### config.mk
export PLATFORM = asap7
export DESIGN_NAME = clock_time_counter
export DESIGN_NICKNAME = d
export VERILOG_FILES = /design/src/rtl/clock_time_counter.sv
export SDC_FILE = /design/constraint.sdc
export NUM_CORES = 1
export LEC_CHECK = 0
export BUFFER_PORTS_ARGS = -buffer_cell BUFx2_ASAP7_75t_R
export CORE_UTILIZATION = 41
export CORNER = WC
export CTS_CLUSTER_SIZE = 30
export DETAILED_ROUTE_END_ITERATION = 8
export SYNTH_ARGS = -nofsm -noshare
export SYNTH_HDL_FRONTEND = slang
export SYNTH_SLANG_ARGS = --single-unit
### constraint.sdc
# times in ps, capacitances in fF
create_clock -name clk -period 1040 [get_ports clk]
set_input_delay 104 -clock clk [delete_from_list [all_inputs] [get_ports clk]]
set_output_delay 104 -clock clk [all_outputs]
set_load 3 [all_outputs]
### src/rtl/clock_time_counter.sv
// Time-of-day counter for the digital clock.
// Keeps BCD hours/minutes/seconds, advances on the one-second tick and offers a
// small set mode (hours, then minutes) driven by debounced button pulses.
module clock_time_counter #(
    parameter int unsigned MAX_HOUR = 23  // last hour before wrap to 00, legal 1..23
) (
    input  logic       clk,
    input  logic       clr,
    input  logic       tick,
    input  logic       mode_btn,
    input  logic       inc_btn,
    output logic [7:0] sec_bcd,
    output logic [7:0] min_bcd,
    output logic [7:0] hour_bcd,
    output logic [1:0] mode,
    output logic       day_pulse
);

    // Mode encoding is visible on the mode output, so it is fixed here.
    localparam logic [1:0] MODE_RUN      = 2'b00;
    localparam logic [1:0] MODE_SET_HOUR = 2'b01;
    localparam logic [1:0] MODE_SET_MIN  = 2'b10;

    // Last legal value of each field, in BCD.
    localparam logic [7:0] SEC_LAST  = 8'h59;
    localparam logic [7:0] MIN_LAST  = 8'h59;
    localparam logic [7:0] HOUR_LAST = {4'(MAX_HOUR / 10), 4'(MAX_HOUR % 10)};

    // Two-digit BCD increment that wraps to 00 after the given last value.
    function automatic logic [7:0] bcd_next(input logic [7:0] value, input logic [7:0] last);
        logic [7:0] result;
        if (value == last) begin
            result = 8'h00;
        end else if (value[3:0] >= 4'd9) begin
            result = {value[7:4] + 4'd1, 4'd0};
        end else begin
            result = {value[7:4], value[3:0] + 4'd1};
        end
        return result;
    endfunction

    logic [7:0] sec_q, sec_d;
    logic [7:0] min_q, min_d;
    logic [7:0] hour_q, hour_d;
    logic [1:0] mode_q, mode_d;
    logic       day_q, day_d;

    // Incremented values and wrap flags for each field.
    logic [7:0] sec_inc, min_inc, hour_inc;
    logic       sec_wrap, min_wrap, hour_wrap;

    // Per-field increment candidates, shared by run and set modes.
    always_comb begin
        sec_inc   = bcd_next(sec_q, SEC_LAST);
        min_inc   = bcd_next(min_q, MIN_LAST);
        hour_inc  = bcd_next(hour_q, HOUR_LAST);
        sec_wrap  = (sec_q == SEC_LAST);
        min_wrap  = (min_q == MIN_LAST);
        hour_wrap = (hour_q == HOUR_LAST);
    end

    // Next-state for mode FSM and time fields.
    always_comb begin
        sec_d  = sec_q;
        min_d  = min_q;
        hour_d = hour_q;
        mode_d = mode_q;
        day_d  = 1'b0;

        case (mode_q)
            MODE_RUN: begin
                // A tick coinciding with mode_btn still lands before entering set mode.
                if (tick) begin
                    sec_d = sec_inc;
                    if (sec_wrap) begin
                        min_d = min_inc;
                        if (min_wrap) begin
                            hour_d = hour_inc;
                            day_d  = hour_wrap;
                        end
                    end
                end
                if (mode_btn) begin
                    mode_d = MODE_SET_HOUR;
                end
            end

            MODE_SET_HOUR: begin
                // Time is frozen; mode_btn takes priority over inc_btn.
                if (mode_btn) begin
                    mode_d = MODE_SET_MIN;
                end else if (inc_btn) begin
                    hour_d = hour_inc;
                end
            end

            MODE_SET_MIN: begin
                if (mode_btn) begin
                    mode_d = MODE_RUN;
                    sec_d  = 8'h00;  // restart the minute cleanly when leaving set mode
                end else if (inc_btn) begin
                    min_d = min_inc;  // no carry into hours while setting
                end
            end

            default: begin
                // Unused encoding 11: fall back to run without touching time.
                mode_d = MODE_RUN;
            end
        endcase
    end

    // State registers with asynchronous clear.
    always_ff @(posedge clk or posedge clr) begin
        if (clr) begin
            sec_q  <= 8'h00;
            min_q  <= 8'h00;
            hour_q <= 8'h00;
            mode_q <= MODE_RUN;
            day_q  <= 1'b0;
        end else begin
            sec_q  <= sec_d;
            min_q  <= min_d;
            hour_q <= hour_d;
            mode_q <= mode_d;
            day_q  <= day_d;
        end
    end

    assign sec_bcd   = sec_q;
    assign min_bcd   = min_q;
    assign hour_bcd  = hour_q;
    assign mode      = mode_q;
    assign day_pulse = day_q;

endmodule

* Word-level counts from Yosys, hierarchy flattened *
Index checks and enable logic that the tools add are counted.

operators by class
  add/sub/neg operators = 6
  order comparisons = 3
  equal/unequal tests = 16
  muxes and demuxes = 28
  reductions and logical operators = 8

operators with widths
  operator                                              count
  two-way mux 8 bit                                     17
  one-hot mux 8 bit (2 select lines)                    3
  adder 4 x 1 -> 4 bit (second input constant)          6
  inequality test 2 bit (second input constant)         10
  equality test 8 x 7 -> 1 bit (second input constant)  2
  >= comparator 4 bit (second input constant)           3
  equality test 8 x 6 -> 1 bit (second input constant)  1
  two-way mux 2 bit                                     3
  one-hot mux 2 bit (3 select lines)                    1
  AND reduction 3 bit                                   2
  AND reduction 6 bit                                   1
  AND reduction 5 bit                                   1
  two-way mux 1 bit                                     4
  AND reduction 4 bit                                   1
  nonzero test 2 bit                                    2
  inequality test 3 bit (second input constant)         1
  equality test 2 x 1 -> 1 bit (second input constant)  1
  equality test 2 bit (second input constant)           1
  logical NOT 2 bit                                     1

word-level totals
  bits in registers = 27
  input bits = 5
  output and inout bits = 27

* Longest topological paths before layout *
Gate-level depths: netlist of the first run.

  depth in word-level cells = 7
  gate-level depth with buffers = 8
  mapped depth without buffers = 6

* Worst setup path after synthesis of the first run *
No wires, ideal clock.

  kind = reg-to-reg
  start = reg sec_q[5] (netlist: sec_bcd[5])
  end = reg hour_q[7] (netlist: hour_bcd[7])
  library setup time = 39.1 ps
  arrival time = 425.6 ps
  slack = 575.3 ps
  cell stages (with the launch flop) = 7
  path buffers = 0
  clock period less this slack = 464.7 ps
  cells stage by stage = DFFASRHQNx1 > INVx4 > OR4x1 > OR4x2 > OAI21x1 > AND5x1 > XNOR2x1

on the way
  cells in the longest elaborated chain, start to end = 3

ends and longest elaborated chain
  what                                    line  RTL
  start, declared                         42    logic [7:0] sec_q, sec_d;
  start signal, assigned                  116   sec_q <= 8'h00;
  start signal, assigned                  122   sec_q <= sec_d;
  equality test 8 x 7 -> 1 bit            57    sec_wrap = (sec_q == SEC_LAST);
  inequality test 2 bit (no source line)  --
  AND reduction 6 bit (no source line)    --
  end signal, assigned                    124   hour_q <= hour_d;
  end, declared                           44    logic [7:0] hour_q, hour_d;

Every way passes these cells.
A chain may end at the register's enable or synchronous reset.

* Final worst setup path of the first run *
  start = reg min_q[3] (netlist: min_bcd[3])
  end = reg hour_q[7] (netlist: hour_bcd[7])

on the way
  cells in the longest elaborated chain, start to end = 3

ends and longest elaborated chain
  what                                    line  RTL
  start, declared                         43    logic [7:0] min_q, min_d;
  start signal, assigned                  123   min_q <= min_d;
  equality test 8 x 7 -> 1 bit            58    min_wrap = (min_q == MIN_LAST);
  inequality test 2 bit (no source line)  --
  AND reduction 6 bit (no source line)    --

Every way passes these cells.

==> results of run 1 <==
routing by layer:
| metal | wire, um | vias up | track usage |
|---|---|---|---|
| M7 | 0 | - | 0 |
| M6 | 0 | 0 | 0 |
| M5 | 11 | 0 | 0.01583 |
| M4 | 32 | 15 | 0.01929 |
| M3 | 184 | 73 | 0.1016 |
| M2 | 175 | 944 | 0.1352 |
| M1 | - | 667 | - |
logic make-up after synthesis:
| family | after synthesis |
|---|---|
| buffers and inverters | 38 |
| DFF | 27 |
| xor gates and xnor gates | 8 |
| other | 1 |
| AOI/OAI and AO/OA | 33 |
| and+or+nand+nor | 64 |
cell usage after synthesis, types with 3 or more instances:
cell type    number  area [um^2]
AND2x2           12        1.050
AND3x1           13        1.137
AND4x1            6       0.6124
AO21x1           10       0.8748
AO22x1            3       0.3937
BUFx2             3       0.2187
DFFASRHQNx1      27        10.24
INVx1            27        1.181
INVx2             5       0.2916
NAND2x1           7       0.6124
NOR2x1            7       0.6124
OA21x2            4       0.4082
OAI21x1           4       0.4666
OR3x1             8       0.6998
OR4x1             3       0.3062
XNOR2x2           6       0.9623
cell type report:
class	count	area, um^2
Fill cell	326	26.58
Multi-Input combinational cell	105	10.96
Sequential cell	27	10.24
Timing Repair Buffer	32	2.333
Tap cell	54	1.575
Inverter	33	1.560
Tie cell	27	1.181
Clock buffer	4	0.2916
worst paths after layout:
kind                              from           to  slack [ps]  cells after the start
max                         min_bcd[3]  hour_bcd[7]         550                      5
min                           mode_btn      mode[1]          39                      2
max reg2reg                 min_bcd[3]  hour_bcd[7]         550                      5
min reg2reg                hour_bcd[7]  hour_bcd[7]          89                      1
max in group asynchronous          clr  hour_bcd[0]         907                      3
min in group asynchronous          clr   min_bcd[2]          84                      3
report_power, final:
| group | switching (mW) | total (mW) | internal [mW] |
|---|---|---|---|
| clock network | 0.00682 | 0.00989 | 0.00307 |
| logic | 0.0413 | 0.0777 | 0.0362 |
| registers | 0.0138 | 0.0522 | 0.0383 |
| total | 0.0619 | 0.140 | 0.0775 |
metrics by stage:
| stage | std cells | util | instance area, um^2 | power [mW] | hold WS, ps |
|---|---|---|---|---|---|
| 5_1_grt | 282 | 0.5143 | 28.14 | 0.1457 | 35.35 |
| 2_1_floorplan | 197 | - | 24.45 | 0.1161 | 87.17 |
| 4_1_cts | 282 | 0.5143 | 28.14 | 0.1406 | 35.76 |
| 3_3_place_gp | 278 | 0.5089 | 27.85 | 0.1311 | 91.77 |
| 6_report | 282 | 0.5143 | 28.14 | 0.1397 | 38.95 |
| 3_5_place_dp | 278 | 0.5089 | 27.85 | 0.1309 | 91.59 |
state kept, by name (all words and copies together) (netlist names):
signal and count:
min_bcd 8, mode 2, hour_bcd 8, sec_bcd 8, day_pulse 1
critical path: cells and delay by family (launching register included):
| family | cells | cell delay, ps |
|---|---|---|
| flip-flops | 1 | 146 |
| AO/OA/AOI/OAI | 1 | 64 |
| XOR/XNOR | 1 | 35 |
| AND/OR/NAND/NOR | 3 | 224 |
==> results.json, run 1 <==
{
  "slew_viol_final": 0,
  "drtIter0Drc": 21,
  "diodes": 0,
  "vdd_drop_max_mv": 0.8741,
  "vias_per_cell": 6.025,
  "slew_headroom": 0.4300,
  "clock_sinks": 27,
  "synth_comb_area_leader": "simple AND/OR/NAND/NOR gates",
  "gp_congestion": 0.5262,
  "synth_compound_area_frac": 0.1588,
  "setup_tns_ps": 0,
  "first_pass_iters": 4,
  "yosys_warnings": 1,
  "clkLatencyLatePin_ps": 75,
  "wl_per_cell_um": 1.429,
  "crit_chain": "OR4x1 -> OR4x1 -> OAI21x1 -> AND5x1 -> XNOR2x1",
  "setup_viol": 0,
  "crit_type": "reg2reg",
  "fp.dieArea_um2": 91.01,
  "clockBufferDepth": 2,
  "endpoint_kind": "flip-flop",
  "synth_ff_type": "DFFASRHQNx1",
  "cts_max_level": 1,
  "synthSimpleGateAreaFrac": 0.2552,
  "fin_crit_ps": 490.2,
  "yosysSeqAreaShare": 0.4390,
  "numPortBuffers": 31,
  "rsz0062_at_grt": "false",
  "grt_pass1_vias": 1519,
  "drtAntennaViolNets": 0,
  "final_common_cell": "BUFx2",
  "final_cell_mix": "BUFx2, INVx1, DFFASRHQNx1, TIEHIx1, AND3x1",
  "async_flop_share": 1.000,
  "syn-mean-instance-area_um2": 0.1363,
  "slowest_delay_ps": 146,
  "drt-total-wl_um": 403,
  "core_um2": 54.72,
  "postCtsHoldBufs": 0,
  "drive_gt1_frac": 0.3246,
  "cts.clk_slew.worst_paths_ps": 68,
  "place.detailed.hpwl_um": 314.4,
  "clockRootBuffer": "BUFx2",
  "status": "completed",
  "fin_nets": 234,
  "hp-class": "in2reg",
  "syn_inst": 171,
  "max-cap-violations": 0,
  "drc_errors": 0,
  "grt_pass1_wl_um": 659,
  "track_usage": 0.05547,
  "max_clock_freq_mhz": 2040,
  "grt_overflow": 0,
  "skew_ps": 8.716,
  "power.static_leakage_nw": 255.5,
  "setup_slack_ps": 549.8,
  "io_pins": 32,
  "grt_max_degree": 28,
  "initial_core_util": 0.4260,
  "cts_buffers": 3,
  "synth_area_um2": 23.31,
  "power_density_nw_per_um2": 4966,
  "area_growth_pct": 20.70,
  "period_share": 0.4714,
  "worst_path_most_repeated_cell": "OR4x1",
  "die_w_um": 9.540,
  "yosys.area_share.xor_xnor": 0.05629,
  "finalHoldViolCount": 0,
  "vias": 1699,
  "crit_required_ps": 1094,
  "crit_arrival_ps": 544,
  "crit_path_start_kind": "flip-flop",
  "synth_fa_ha_area_frac": 0,
  "cts_setup_buffers": 0,
  "slowest_stage": "DFFASRHQNx1",
  "pre_cts_slack_ps": 552.1,
  "ctsResizeCount": 0,
  "die_h_um": 9.540,
  "synth_cell_types": 33,
  "rows": 27,
  "tightest_slew_ps": 182.4,
  "ys_ff_latch": 27,
  "critPathMaxFanout": 10,
  "cts_tree": "built"
}
Note: power is estimated with default switching activity, not from simulation.
==> run 2, diff against run 1 <==
Settings changed: PLACE_DENSITY set to 0.65.
Clock period 1040 ps to 420 ps, I/O delays scaled along.
==> results.json, run 2 (synthesis gave the netlist of run 1 again) <==
{
  "status": "finished, violations left",
  "violations": "negative setup slack",
  "crit_required_ps": 473,
  "die_w_um": 9.540,
  "core_um2": 54.72,
  "gp_congestion": 0.5271,
  "place.detailed.hpwl_um": 354,
  "hold_end": "day_pulse",
  "slew_headroom": 0.4121,
  "setup_slack_ps": -11.44,
  "power_mw": 0.3843,
  "vias_per_cell": 5.850,
  "crit_start": "sec_bcd[5]",
  "io_pins": 32,
  "die_h_um": 9.540,
  "diodes": 0,
  "slew_viol_final": 0,
  "rsz0062_at_grt": "true",
  "grt_pass1_wl_um": 734,
  "fin_crit_ps": 431.4,
  "placed_cells": 306,
  "worstReg2RegStart": "sec_bcd[5]",
  "cts_max_level": 1,
  "cts_buffers": 3,
  "r2r_end": "min_bcd[2]",
  "crit_arrival_ps": 485,
  "numPortBuffers": 31,
  "swShare": 0.4310,
  "fp.dieArea_um2": 91.01,
  "r2r_cells": 7,
  "wl_per_cell_um": 1.404,
  "nFillCells": 347,
  "power_density_nw_per_um2": 12460,
  "finalHoldViolCount": 0,
  "ff2ff_setup_slack_ps": -11,
  "drc_errors": 0,
  "track_usage": 0.06282,
  "p_int_mw": 0.2184,
  "postLayoutCoreUtil": 0.5638,
  "tightest_slew_ps": 188.1,
  "final_cells": 314,
  "placed_area_um2": 30.05,
  "setup_viol": 12,
  "final_cell_mix": "BUFx2, DFFASRHQNx1, TIEHIx1, INVx1, AND3x1",
  "clockRootBuffer": "BUFx2",
  "first_pass_iters": 2,
  "fin_area_um2": 30.85,
  "p_clk_frac": 0.066,
  "crit_type": "reg2reg",
  "power.share.sequential": 0.305,
  "area_growth_pct": 32.34,
  "initial_core_util": 0.4260,
  "final_common_cell": "BUFx2",
  "drtIter0Drc": 34,
  "rows": 27,
  "clkLatencyLatePin_ps": 77,
  "crit_path_start_kind": "flip-flop",
  "grt_overflow": 0,
  "hp-class": "in2reg",
  "clockBufferDepth": 2,
  "max-cap-violations": 0,
  "max_clock_freq_mhz": 2318,
  "drtAntennaViolNets": 0,
  "p_sw_mw": 0.1656,
  "drive_gt1_frac": 0.4192,
  "grt_max_degree": 28,
  "hold_depth": 3,
  "critPathMaxFanout": 5,
  "skew_ps": 8.457,
  "period_share": 1.027,
  "worstHoldStart": "tick",
  "vdd_drop_max_mv": 2.138,
  "vias": 1837,
  "endpoint_kind": "flip-flop",
  "combPwrFrac": 0.628,
  "clock_sinks": 27,
  "power.static_leakage_nw": 303.1,
  "drt-total-wl_um": 441,
  "grt_pass1_vias": 1732,
  "fin_nets": 266,
  "cts_tree": "built",
  "cts.clk_slew.worst_paths_ps": 74
}
[run 2: power groups by stage]
stage	sequential (mW)	clock (mW)	combinational, mW
6_report	0.117	0.0255	0.241
4_1_cts	0.117	0.0263	0.240
3_5_place_dp	0.119	0	0.236
5_1_grt	0.119	0.0273	0.254
3_3_place_gp	0.119	0	0.235
2_1_floorplan	0.123	0	0.166
[run 2: layer usage]
metal  global-route usage  vias to the layer above  wire length (um)
M2                 0.1498                     1001               187
M7                      0                        -                 0
M1                      -                      729                 -
M4                0.01746                       16                32
M6                      0                        0                 0
M5                0.01967                        0                11
M3                 0.1200                       91               210
[run 2: stage by stage]
stage / setup TNS, ps / setup slack (ps) / hold WS, ps
after floorplan: -133.8 / -43.08 / 34.03
after global placement: -19.02 / -4.042 / 70.21
after detailed placement: -55.05 / -10.15 / 70.25
after CTS: -92.92 / -12.18 / 3.745
after global routing: -220.5 / -23.63 / 2.489
final: -76.73 / -11.44 / 5.719
[run 2: worst max path at each step]
stage / to / slack (ps) / depth (start not counted)
6_report: min_bcd[2] / -11 / 7
5_1_grt: min_bcd[3] / -24 / 7
4_1_cts: min_bcd[3] / -12 / 7
2_1_floorplan: hour_bcd[7] / -43 / 6
3_5_place_dp: min_bcd[5] / -10 / 7
3_3_place_gp: min_bcd[7] / -4 / 6
[run 2: what timing repair did]
action | in CTS | in global routing
pin swaps | 9 | 5
endpoints found under the hold margin | 2 | 0
hold buffers | 3 | 0
resized for setup | 2 | 3
setup buffers | 1 | 0
endpoints found under the setup margin | 11 | 16
[run 2: area by class of cell]
| type | count | area [um^2] | share of cell area |
|---|---|---|---|
| Clock inverter | 1 | 0.08748 | 0.002836 |
| Clock buffer | 3 | 0.2187 | 0.007089 |
| Sequential cell | 27 | 10.24 | 0.3318 |
| Timing Repair Buffer | 64 | 4.841 | 0.1569 |
| Tie cell | 27 | 1.181 | 0.03828 |
| Multi-Input combinational cell | 105 | 11.14 | 0.3611 |
| Tap cell | 54 | 1.575 | 0.05104 |
| Inverter | 33 | 1.575 | 0.05104 |
[run 2: worst max-delay path: stages (launching register included)]
cell	delay [ps]
DFFASRHQNx1	118
INVx4	16
OR4x1	51
OR4x2	76
BUFx2	38
AOI21x1	26
AND4x1	48
AO221x2	33
==> run 3, diff against run 2 <==
Settings changed: CORE_UTILIZATION 41 to 51, PLACE_DENSITY 0.65 to 0.78.
==> results.json, run 3 (synthesis gave the netlist of run 1 again) <==
{
  "status": "finished, violations left",
  "violations": "negative setup slack",
  "wl_m3_um": 213,
  "track_usage": 0.07257,
  "r2r_cells": 7,
  "max_clock_freq_mhz": 2321,
  "top_layer": "M5",
  "cts.clk_slew.worst_paths_ps": 69,
  "finalHoldViolCount": 0,
  "hp-class": "in2async",
  "period_share": 1.026,
  "clock_sinks": 27,
  "skew_ps": 7.653,
  "initial_core_util": 0.5373,
  "vias_per_cell": 6.141,
  "r2r_end": "min_bcd[4]",
  "grt_overflow": 0,
  "holdWs_ps": 6.810,
  "wl_per_cell_um": 1.395,
  "tightest_slew_ps": 125.6,
  "fin_area_um2": 30.81,
  "crit_arrival_ps": 482,
  "final_cell_mix": "BUFx2, DFFASRHQNx1, TIEHIx1, INVx1, AND3x1",
  "power.static_leakage_nw": 304.8,
  "slowest_stage": "DFFASRHQNx1",
  "power_density_nw_per_um2": 12460,
  "drive_gt1_frac": 0.4297,
  "diodes": 0,
  "slew_headroom": 0.6075,
  "cts_max_level": 1,
  "clockRootBuffer": "BUFx2",
  "cts_tree": "built",
  "fin_crit_ps": 430.9,
  "critPathMaxFanout": 4,
  "crit_required_ps": 471,
  "crit_path_start_kind": "flip-flop",
  "placed_area_um2": 29.74,
  "power_mw": 0.3839,
  "rows": 24,
  "fin_nets": 269,
  "worstReg2RegStart": "sec_bcd[5]",
  "placed_cells": 299,
  "setup_viol": 12,
  "wl_m2_um": 162,
  "fp.dieArea_um2": 76.76,
  "rsz0062_at_grt": "true",
  "final_common_cell": "BUFx2",
  "slowest_delay_ps": 116,
  "gp_congestion": 0.5405,
  "endpoint_kind": "flip-flop",
  "clkLatencyLatePin_ps": 75,
  "place.detailed.hpwl_um": 337.3,
  "setup_slack_ps": -10.89,
  "grt_pass1_vias": 1701,
  "vias": 1910,
  "dr_wl_m4_um": 45,
  "die_w_um": 8.761,
  "grt_pass1_wl_um": 731,
  "core_um2": 43.39,
  "area_growth_pct": 32.15,
  "slew_viol_final": 0,
  "setup_tns_ps": -72.93,
  "drtAntennaViolNets": 0,
  "pre_cts_slack_ps": -8.664,
  "crit_chain": "INVx4 -> OR4x1 -> OR4x2 -> AO21x2 -> BUFx3 -> NOR2x2 -> XNOR2x2",
  "drt-total-wl_um": 434,
  "crit_type": "reg2reg",
  "drtIter0Drc": 40,
  "io_pins": 32,
  "ff2ff_setup_slack_ps": -11,
  "drc_errors": 0,
  "first_pass_iters": 2,
  "cts_buffers": 3,
  "final_cells": 311,
  "numPortBuffers": 31,
  "die_h_um": 8.761,
  "postLayoutCoreUtil": 0.7100,
  "clockBufferDepth": 2,
  "vdd_drop_max_mv": 2.491,
  "max-cap-violations": 0,
  "grt_max_degree": 19
}
-- run 3: changes by cell type in the layout (fill, tap and decap cells not counted) --
| cell | delta |
|---|---|
| BUFx3 | +3 |
| AND2x2 | +1 |
| AO22x1 | -1 |
| AO22x2 | +1 |
| AND2x4 | -1 |
| BUFx6f | -1 |
| BUFx2 | +2 |
| INVx4 | -1 |
-- run 3: what timing repair did --
item	CTS	global route
gates cloned	0	0
setup endpoints to repair	11	14
endpoints found under the hold margin	11	0
setup buffers	1	3
resized for setup	2	4
pin swaps	7	3
hold buffers	4	0
-- run 3: layout make-up --
cell class,count,area [um^2]
Clock buffer,4,0.2916
Tie cell,27,1.181
Sequential cell,27,10.24
Multi-Input combinational cell,105,11.10
Tap cell,48,1.400
Timing Repair Buffer,67,5.030
Fill cell,237,12.58
Inverter,33,1.575
-- run 3: worst max-delay path by stage --
| stage | cells after the start | from | slack (ps) | end |
|---|---|---|---|---|
| 2_1_floorplan | 6 | min_bcd[5] | -43 | hour_bcd[7] |
| 4_1_cts | 6 | sec_bcd[5] | -11 | min_bcd[7] |
| 6_report | 7 | sec_bcd[5] | -11 | min_bcd[4] |
| 3_5_place_dp | 7 | sec_bcd[5] | -9 | hour_bcd[3] |
| 5_1_grt | 7 | sec_bcd[5] | -18 | hour_bcd[3] |
| 3_3_place_gp | 7 | sec_bcd[5] | -4 | hour_bcd[3] |
-- run 3: worst max-delay path, delay by kind of cell, from the launching register on --
family                 cells  cell delay [ps]
flip-flops                 1              116
AO/OA/AOI/OAI              1               49
buffers and inverters      2               52
AND/OR/NAND/NOR            3              150
XOR/XNOR                   1               39
-- run 3: layer usage --
| layer | global-route usage | vias up |
|---|---|---|
| M5 | 0.02301 | 0 |
| M6 | 0 | 0 |
| M7 | 0 | - |
| M1 | - | 735 |
| M4 | 0.02252 | 20 |
| M2 | 0.1621 | 1023 |
| M3 | 0.1464 | 132 |
-- run 3: power breakdown --
group / internal (mW) / switching (mW) / leakage, nW
sequential: 0.0947 / 0.0225 / 63.8
combinational: 0.117 / 0.124 / 237
clock: 0.00759 / 0.0172 / 3.77
